===== src/rtl/pokey_dual_counter_if.sv =====
// Bus bundle for pokey_dual_counter: reload writes, count strobes, mode
// controls and the counter/borrow outputs.
interface pokey_dual_counter_if #(
    parameter int WIDTH = 8
);
    logic             enn_i;
    logic [WIDTH-1:0] din_i;
    logic             wr0_i;
    logic             wr1_i;
    logic             tick0_i;
    logic             tick1_i;
    logic             join_i;
    logic             stimer_i;
    logic [WIDTH-1:0] cnt0_o;
    logic [WIDTH-1:0] cnt1_o;
    logic             bor0_o;
    logic             bor1_o;

    modport master (
        output enn_i, din_i, wr0_i, wr1_i, tick0_i, tick1_i, join_i, stimer_i,
        input  cnt0_o, cnt1_o, bor0_o, bor1_o
    );

    modport slave (
        input  enn_i, din_i, wr0_i, wr1_i, tick0_i, tick1_i, join_i, stimer_i,
        output cnt0_o, cnt1_o, bor0_o, bor1_o
    );
endinterface


===== src/rtl/pokey_dual_counter.sv =====
// Two loadable down-counter channels with reload registers and borrow
// pulses; join cascades them into one 2*WIDTH-bit counter. Falling-edge state.
module pokey_dual_counter #(
    parameter int WIDTH = 8
) (
    input logic                 clk,
    input logic                 rst,
    pokey_dual_counter_if.slave bus
);
    localparam int CW = 2 * WIDTH;

    logic [1:0][WIDTH-1:0] reload_q, reload_d;
    logic [1:0][WIDTH-1:0] cnt_q, cnt_d;
    logic [1:0]            bor_q, bor_d;
    logic [1:0]            tick;
    logic [1:0]            wr;
    logic [CW-1:0]         cat_cnt;
    logic [CW-1:0]         cat_rel;

    assign tick    = {bus.tick1_i, bus.tick0_i};
    assign wr      = {bus.wr1_i, bus.wr0_i};
    // Channel 1 is the high half when joined.
    assign cat_cnt = cnt_q;
    assign cat_rel = reload_q;

    always_comb begin
        reload_d = reload_q;
        cnt_d    = cnt_q;
        bor_d    = bor_q;
        if (bus.enn_i) begin
            for (int i = 0; i < 2; i++) begin
                if (wr[i]) reload_d[i] = bus.din_i;
            end
            bor_d = '0;
            if (bus.join_i) begin
                // Loads use the pre-write reload value; new writes apply next load.
                if (bus.stimer_i) begin
                    cnt_d = cat_rel;
                end else if (bus.tick0_i) begin
                    if (cat_cnt == '0) begin
                        cnt_d    = cat_rel;
                        bor_d[1] = 1'b1;
                    end else begin
                        cnt_d = cat_cnt - CW'(1);
                    end
                end
            end else begin
                for (int i = 0; i < 2; i++) begin
                    if (bus.stimer_i) begin
                        cnt_d[i] = reload_q[i];
                    end else if (tick[i]) begin
                        if (cnt_q[i] == '0) begin
                            cnt_d[i] = reload_q[i];
                            bor_d[i] = 1'b1;
                        end else begin
                            cnt_d[i] = cnt_q[i] - WIDTH'(1);
                        end
                    end
                end
            end
        end
    end

    always_ff @(negedge clk) begin
        if (rst) begin
            reload_q <= '0;
            cnt_q    <= '0;
            bor_q    <= '0;
        end else begin
            reload_q <= reload_d;
            cnt_q    <= cnt_d;
            bor_q    <= bor_d;
        end
    end

    assign bus.cnt0_o = cnt_q[0];
    assign bus.cnt1_o = cnt_q[1];
    assign bus.bor0_o = bor_q[0];
    assign bus.bor1_o = bor_q[1];
endmodule


===== src/flat_wrapper.sv =====
// flat-port wrapper written by rule: the top's interface ports become plain ports
module pokey_dual_counter_flat 
#(
    parameter int WIDTH = 8
)
  (clk, rst, bus_enn_i, bus_din_i, bus_wr0_i, bus_wr1_i, bus_tick0_i, bus_tick1_i, bus_join_i, bus_stimer_i, bus_cnt0_o, bus_cnt1_o, bus_bor0_o, bus_bor1_o);
  pokey_dual_counter_if #(.WIDTH(WIDTH)) bus_i ();
  input logic clk;
  input logic rst;
  input wire logic [$bits(bus_i.enn_i)-1:0] bus_enn_i;
  input wire logic [$bits(bus_i.din_i)-1:0] bus_din_i;
  input wire logic [$bits(bus_i.wr0_i)-1:0] bus_wr0_i;
  input wire logic [$bits(bus_i.wr1_i)-1:0] bus_wr1_i;
  input wire logic [$bits(bus_i.tick0_i)-1:0] bus_tick0_i;
  input wire logic [$bits(bus_i.tick1_i)-1:0] bus_tick1_i;
  input wire logic [$bits(bus_i.join_i)-1:0] bus_join_i;
  input wire logic [$bits(bus_i.stimer_i)-1:0] bus_stimer_i;
  output wire logic [$bits(bus_i.cnt0_o)-1:0] bus_cnt0_o;
  output wire logic [$bits(bus_i.cnt1_o)-1:0] bus_cnt1_o;
  output wire logic [$bits(bus_i.bor0_o)-1:0] bus_bor0_o;
  output wire logic [$bits(bus_i.bor1_o)-1:0] bus_bor1_o;
  assign bus_i.enn_i = bus_enn_i;
  assign bus_i.din_i = bus_din_i;
  assign bus_i.wr0_i = bus_wr0_i;
  assign bus_i.wr1_i = bus_wr1_i;
  assign bus_i.tick0_i = bus_tick0_i;
  assign bus_i.tick1_i = bus_tick1_i;
  assign bus_i.join_i = bus_join_i;
  assign bus_i.stimer_i = bus_stimer_i;
  assign bus_cnt0_o = bus_i.cnt0_o;
  assign bus_cnt1_o = bus_i.cnt1_o;
  assign bus_bor0_o = bus_i.bor0_o;
  assign bus_bor1_o = bus_i.bor1_o;
  pokey_dual_counter #(.WIDTH(WIDTH)) u_core (.clk(clk), .rst(rst), .bus(bus_i));
endmodule

===== config.mk =====
export PLATFORM = ihp-sg13g2
export DESIGN_NAME = pokey_dual_counter_flat
export DESIGN_NICKNAME = d
export VERILOG_FILES = /design/src/rtl/pokey_dual_counter_if.sv /design/src/rtl/pokey_dual_counter.sv /design/src/flat_wrapper.sv
export SDC_FILE = /design/constraint.sdc
export NUM_CORES = 1
export LEC_CHECK = 0
export ABC_CLOCK_PERIOD_IN_PS = 1600
export BUFFER_PORTS_ARGS = -buffer_cell sg13g2_buf_2
export CORE_MARGIN = 20
export CORE_UTILIZATION = 55
export CTS_BUF_LIST = sg13g2_buf_16
export DETAILED_ROUTE_END_ITERATION = 8
export MAX_ROUTING_LAYER = Metal4
export PLACE_DENSITY = 0.82
export SLEW_MARGIN = 5
export SYNTH_ARGS = -nofsm -noshare
export SYNTH_HDL_FRONTEND = slang
export SYNTH_SLANG_ARGS = --single-unit
export TNS_END_PERCENT = 30

===== constraint.sdc =====
create_clock -name clk -period 1.6 [get_ports clk]
set_input_delay 0.32 -clock clk [delete_from_list [all_inputs] [get_ports clk]]
set_output_delay 0.32 -clock clk [all_outputs]
set_load 0.05 [all_outputs]

==> results of run 1 <==
## metal layers
layer	wire length, um	part of all wire [%]
Metal2	6410	42
Metal3	5970	39
Metal4	2990	19
Metal5	0	0
## worst max-delay path, delay by kind of cell
kind | cells | cell delay [ps]
AO/OA/AOI/OAI | 4 | 530
buffers and inverters | 6 | 380
## sequential cells by signal, summed over array words and instances (netlist names)
| register | cells |
|---|---|
| u_core.bus.cnt1_o | 8 |
| u_core.bor_q | 2 |
| u_core.bus.cnt0_o | 8 |
| u_core.cat_rel | 16 |
## cell type report
type | count | area, um2 | share of cell area, %
inverter | 13 | 85.3 | 1.41
multi-input combinational | 195 | 2060 | 34.0
tie | 34 | 247 | 4.07
clock buffer | 9 | 408 | 6.73
timing repair buffer | 112 | 1350 | 22.2
sequential | 34 | 1700 | 28.0
clock inverter | 40 | 218 | 3.59
## repair_timing
| item | CTS | global route |
|---|---|---|
| pin swaps | 21 | 13 |
| setup buffers | 7 | 7 |
| setup endpoints to repair | 52 | 45 |
| resized for setup | 78 | 34 |
| hold endpoints to repair | 0 | 0 |
## power by group through the flow
stage / clock (mW) / combinational (mW) / sequential (mW)
CTS: 1.34 / 0.674 / 1.27
global placement: 0.0932 / 0.565 / 1.26
finish: 1.46 / 0.843 / 1.27
detailed placement: 0.0932 / 0.580 / 1.26
global route: 1.50 / 0.864 / 1.28
floorplan: 0.0932 / 0.318 / 1.34
## kinds of logic after synthesis
logic type	after synthesis	synth area share, %
AOI/OAI and AO/OA	82	21.8
and+or+nand+nor	109	26.6
muxes	4	1.93
buffers and inverters	28	5.26
other	1	0.193
DFF	34	44.3
## Yosys cell counts
cell type,count
nand2_1,42
nor4_1,10
nor2_1,11
inv_1,14
buf_8,1
nand4_1,3
a221oi_1,4
or3_1,5
a21oi_2,2
buf_1,11
a21o_1,9
nand2b_1,4
or4_1,2
a21oi_1,40
o21ai_1,21
buf_2,2
or4_2,1
or2_1,3
and2_1,5
nand3_1,7
nor3_1,8
mux2_1,4
dfrbpq_1,34
nand3b_1,2
nor2_2,1
tiehi,1
a22oi_1,6
nor2b_1,2
nor4_2,3
## through the flow
stage | utilization (%) | setup TNS, ps | cells | hold slack [ps] | total power, mW
6_report | 93.1 | -5850 | 437 | 307 | 3.58
5_1_grt | 93.1 | -6720 | 437 | 324 | 3.64
3_3_place_gp | 72.0 | -9580 | 376 | 284 | 1.91
4_1_cts | 89.1 | -4040 | 431 | 308 | 3.28
3_5_place_dp | 72.3 | -10540 | 378 | 294 | 1.93
2_1_floorplan | - | -4390 | 291 | 277 | 1.75
## worst min path at each step
stage / from / endpoint / slack, ps / depth (start not counted)
floorplan: u_core.cat_rel[4] / u_core.cat_rel[4] / 280 / 2
global placement: u_core.cat_rel[2] / u_core.cat_rel[2] / 280 / 2
detailed placement: u_core.bor_q[0] / u_core.bor_q[0] / 290 / 2
CTS: u_core.cat_rel[10] / u_core.cat_rel[10] / 310 / 2
global route: u_core.cat_rel[4] / u_core.cat_rel[4] / 320 / 2
finish: u_core.cat_rel[4] / u_core.cat_rel[4] / 310 / 2
==> run_results.csv, run 1 <==
group,metric,value,unit
status,outcome,"finished with violations",
status,violations,"negative setup slack",
synthesis,avgSynthCellArea,14.6,um2
synthesis,synth_cell_types,29,
global_route,grt_util_metal4,1.14,%
global_route,grt_max_degree,9,
finish,finalInstanceArea,6060,um2
clocking,clk_pin_slew,30,ps
power,seq_power_share,35.6,%
sta,rsz0062_at_grt,"yes",
placed_design,portBuffers,34,
global_route,grt.metal2_usage,30.1,%
route,routed_wl,15.4,mm
floorplan,ioPinCount,35,
synthesis,syn_area,3760,um2
finish,nets,450,
worst_setup_path,r2r-start,"u_core.bus.cnt1_o[4]",
worst_setup_path,cp.arrival,1250,ps
route,dr.pass1.iters,5,
floorplan,die_area,15100,um2
power,p_leak,103,nW
sta,drv_fanout,0,
global_route,track_usage,15.4,%
synthesis,synth_area_leaders,"dfrbpq_1 (44%), a21oi_1 (9.6%), nand2_1 (8.1%), o21ai_1 (5.1%), a21o_1 (3.0%)",
route,drtIter0Drc,467,
worst_setup_path,required,840,ps
power,p_clk_share,40.8,%
finish,antenna_cells,0,
floorplan,die_h,123,um
synthesis,synth_top_area_cell,"dfrbpq_1",
power,p_sw,1.12,mW
power,p_comb_share,23.6,%
floorplan,well_tap_count,0,
placed_design,gp_congestion,0.702,
synthesis,syn_inst,258,
clocking,cts_max_level,3,
clocking,clock-sinks,34,
sta,finClkSkew,19.9,ps
clocking,cts-buffers-inserted,9,
worst_setup_path,cpMostUsedCell,"buf_16",
floorplan,rows,21,
worst_setup_path,r2r_slack,-220,ps
route,vias,3224,
global_route,gr-usage-metal3,15.0,%
placed_design,placed_area,4710,um2
synthesis,synth.ff_latch_count,34,
clocking,clock_latency,220,ps
worst_setup_path,crit_end,"u_core.bus.cnt0_o[7]",
worst_setup_path,setup.worst_path.end_class,"flip-flop",
synthesis,synth-seq-area-share,44.3,%
route,drcViolationCount,0,
worst_setup_path,crit_type,"primary input to flip-flop",
synthesis,synth_top_cell_area_share,44.3,%
finish,n_fill_cell,129,
route,wl_per_cell,35.2,um
worst_setup_path,cp_slowest_cell,"a221oi_1",
worst_setup_path,critPathMaxFanout,3,
sta,relSlewSlack,76.2,%
placed_design,dp_hpwl,6.61,mm
worst_setup_path,startpoint_type,"primary input",
worst_setup_path,worstReg2RegEnd,"u_core.bus.cnt1_o[5]",
global_route,grt_pass1_wl,18.7,mm
power,swShare,31.4,%
finish,final_common_cell,"buf_1",
run,timing.max_cap.violations,0,
worst_setup_path,setup.worst_path.start,"bus_join_i",
floorplan,core_area,6520,um2
global_route,antenna_found_initial,0,
global_route,grt_pass1_vias,2718,
sta,finalSetupViolCount,41,
sta,drv_slew,0,
worst_setup_path,cp_slowest_stage_delay,210,ps
worst_setup_path,reg2regPathDepth,7,
finish,syn2layout_area_growth,61.1,%
synthesis,yosysWarningCount,1,
sta,hold_viol_final,0,
route,vias_per_cell,7.38,
route,ant_nets,0,
sta,tightest_slew,597,ps
finish,layout_common_cells,"buf_1 (55), inv_1 (51), nand2_1 (40)",
placed_design,post-place-ws,-466,ps
clocking,cts_buffer_depth,2,
clocking,holdBufCountCts,0,
power,internal-power,2.46,mW
global_route,top_usage_layer,"Metal2",
finish,layout-drive-gt1-share,28.4,%
power,power_density,590,nW/um2
floorplan,initial_utilization,57.8,%
global_route,grt_overflow,0,
power,ir_drop,0.00543,V
min_path,holdCritPathClass,"flip-flop to flip-flop",
clocking,tritoncts,"built",
sta,setup_ws,-409,ps
worst_setup_path,path_cells,"buf_16 > buf_4 > buf_16 > buf_16 > inv_8 > a21o_1 > buf_1 > a21oi_2 > o21ai_1 > a221oi_1",
floorplan,fp.dieW,123,um
clocking,cts-root-buf,"buf_16",
Power figures use the tool's default switching activity.
==> run 2: changes to the inputs <==
--- a/config.mk
+++ b/config.mk
@@ -6,7 +6,7 @@
 export NUM_CORES = 1
 export LEC_CHECK = 0
 export ABC_CLOCK_PERIOD_IN_PS = 1600
-export BUFFER_PORTS_ARGS = -buffer_cell sg13g2_buf_2
+export BUFFER_PORTS_ARGS = -buffer_cell sg13g2_buf_4
 export CORE_MARGIN = 20
 export CORE_UTILIZATION = 55
 export CTS_BUF_LIST = sg13g2_buf_16
==> run_results.csv, run 2 (synthesized netlist as in run 1, its figures left out) <==
group,metric,value,unit
finish,layout_common_cells,"buf_1 (56), inv_1 (52), nand2_1 (41)",
sta,finClkSkew,14.3,ps
finish,final_common_cell,"buf_1",
finish,multi_input_area,2030,um2
placed_design,dp_hpwl,6.48,mm
global_route,grt_pass1_vias,2804,
route,vias,3119,
worst_setup_path,crit_type,"primary input to flip-flop",
placed_design,portBuffers,34,
worst_setup_path,required,880,ps
floorplan,ioPinCount,35,
clocking,holdBufCountCts,0,
worst_setup_path,critPathMaxFanout,8,
min_path,holdCritPathClass,"flip-flop to flip-flop",
route,ant_nets,0,
finish,n_fill_cell,124,
finish,instances_no_fill,434,
floorplan,core_area,6520,um2
route,dr.pass1.iters,5,
clocking,clock-sinks,34,
floorplan,die_area,15100,um2
clocking,clk_pin_slew,40,ps
sta,tightest_slew,522,ps
clocking,clock_latency,210,ps
clocking,cts_buffer_depth,2,
sta,setup_ws,-390,ps
power,power_density,584,nW/um2
placed_design,gp_congestion,0.699,
power,p_total,3.56,mW
sta,drv_slew,0,
placed_design,dp.cells,369,
floorplan,fp.dieW,123,um
route,wl_per_cell,36.2,um
finish,nets,447,
sta,relSlewSlack,79.2,%
route,routed_wl,15.7,mm
floorplan,initial_utilization,57.8,%
floorplan,rows,21,
power,p_leak,103,nW
clocking,tritoncts,"built",
clocking,cts_max_level,3,
global_route,grt_pass1_wl,19.5,mm
floorplan,die_h,123,um
finish,antenna_cells,0,
finish,layout-drive-gt1-share,25.3,%
status,outcome,"finished with violations",
finish,largest_register_ffs,16,
worst_setup_path,startpoint_type,"primary input",
route,drtIter0Drc,543,
route,drcViolationCount,0,
clocking,cts-root-buf,"buf_16",
power,ir_drop,0.00386,V
worst_setup_path,setup.worst_path.end_class,"flip-flop",
sta,rsz0062_at_grt,"yes",
clocking,cts-buffers-inserted,9,
finish,seqCellArea,1700,um2
finish,syn2layout_area_growth,61.9,%
global_route,antenna_found_initial,0,
run,timing.max_cap.violations,0,
sta,finalSetupViolCount,43,
worst_setup_path,cp.arrival,1270,ps
sta,hold_viol_final,0,
global_route,grt_max_degree,9,
status,violations,"negative setup slack",
global_route,track_usage,16.1,%
floorplan,well_tap_count,0,
global_route,grt_overflow,0,
sta,drv_fanout,0,
route,vias_per_cell,7.19,
[run 2: cell type report]
class                      count  area share, %
timing repair buffer         109           23.3
clock inverter                40           3.57
multi-input combinational    195           33.3
inverter                      13           1.19
sequential                    34           27.9
tie                           34           4.05
clock buffer                   9           6.70
[run 2: worst paths after layout]
check | startpoint | to | slack, ps | cells past startpoint
max reg2reg | u_core.bus.cnt1_o[0] | u_core.bus.cnt1_o[5] | -210 | 7
max | bus_join_i | u_core.bus.cnt1_o[2] | -390 | 7
min reg2reg | u_core.cat_rel[13] | u_core.cat_rel[13] | 310 | 2
min | u_core.cat_rel[13] | u_core.cat_rel[13] | 310 | 2
[run 2: routing by layer]
layer   global-route usage (%)  vias up  wire, um  part of all wire, %
Metal2                    30.1     1423      6450                   41
Metal3                    16.0      437      6260                   40
Metal5                       -        -         0                    0
Metal1                       -     1259         -                    -
Metal4                    2.16        0      3010                   19
[run 2: metrics by stage]
stage	cell area, um2	setup WS (ps)	hold WS [ps]	setup TNS (ps)	utilization, %
2_1_floorplan	4080	-257	277	-4390	-
3_3_place_gp	4880	-441	283	-9510	74.9
3_5_place_dp	4880	-483	290	-10070	74.9
4_1_cts	5950	-242	297	-2860	91.3
5_1_grt	6090	-463	320	-6690	93.5
6_report	6090	-390	310	-5700	93.5
[run 2: where the power goes]
group          internal, mW  switching (mW)
Combinational         0.321           0.517
Clock                 0.897           0.554
Sequential             1.24          0.0347
Total                  2.45            1.11
[run 2: timing repair]
action / in CTS / in global routing
setup endpoints to repair: 42 / 52
setup buffers: 11 / 7
gates cloned: 0 / 0
pin swaps: 23 / 10
gates resized for setup: 55 / 16
endpoints found under the hold margin: 0 / 0
[run 2: worst max-delay path, stage by stage]
cell and delay [ps]:
buf_16 60, mux2_1 130, o21ai_1 120, buf_2 160, buf_1 100, nor4_1 280, nor4_2 90
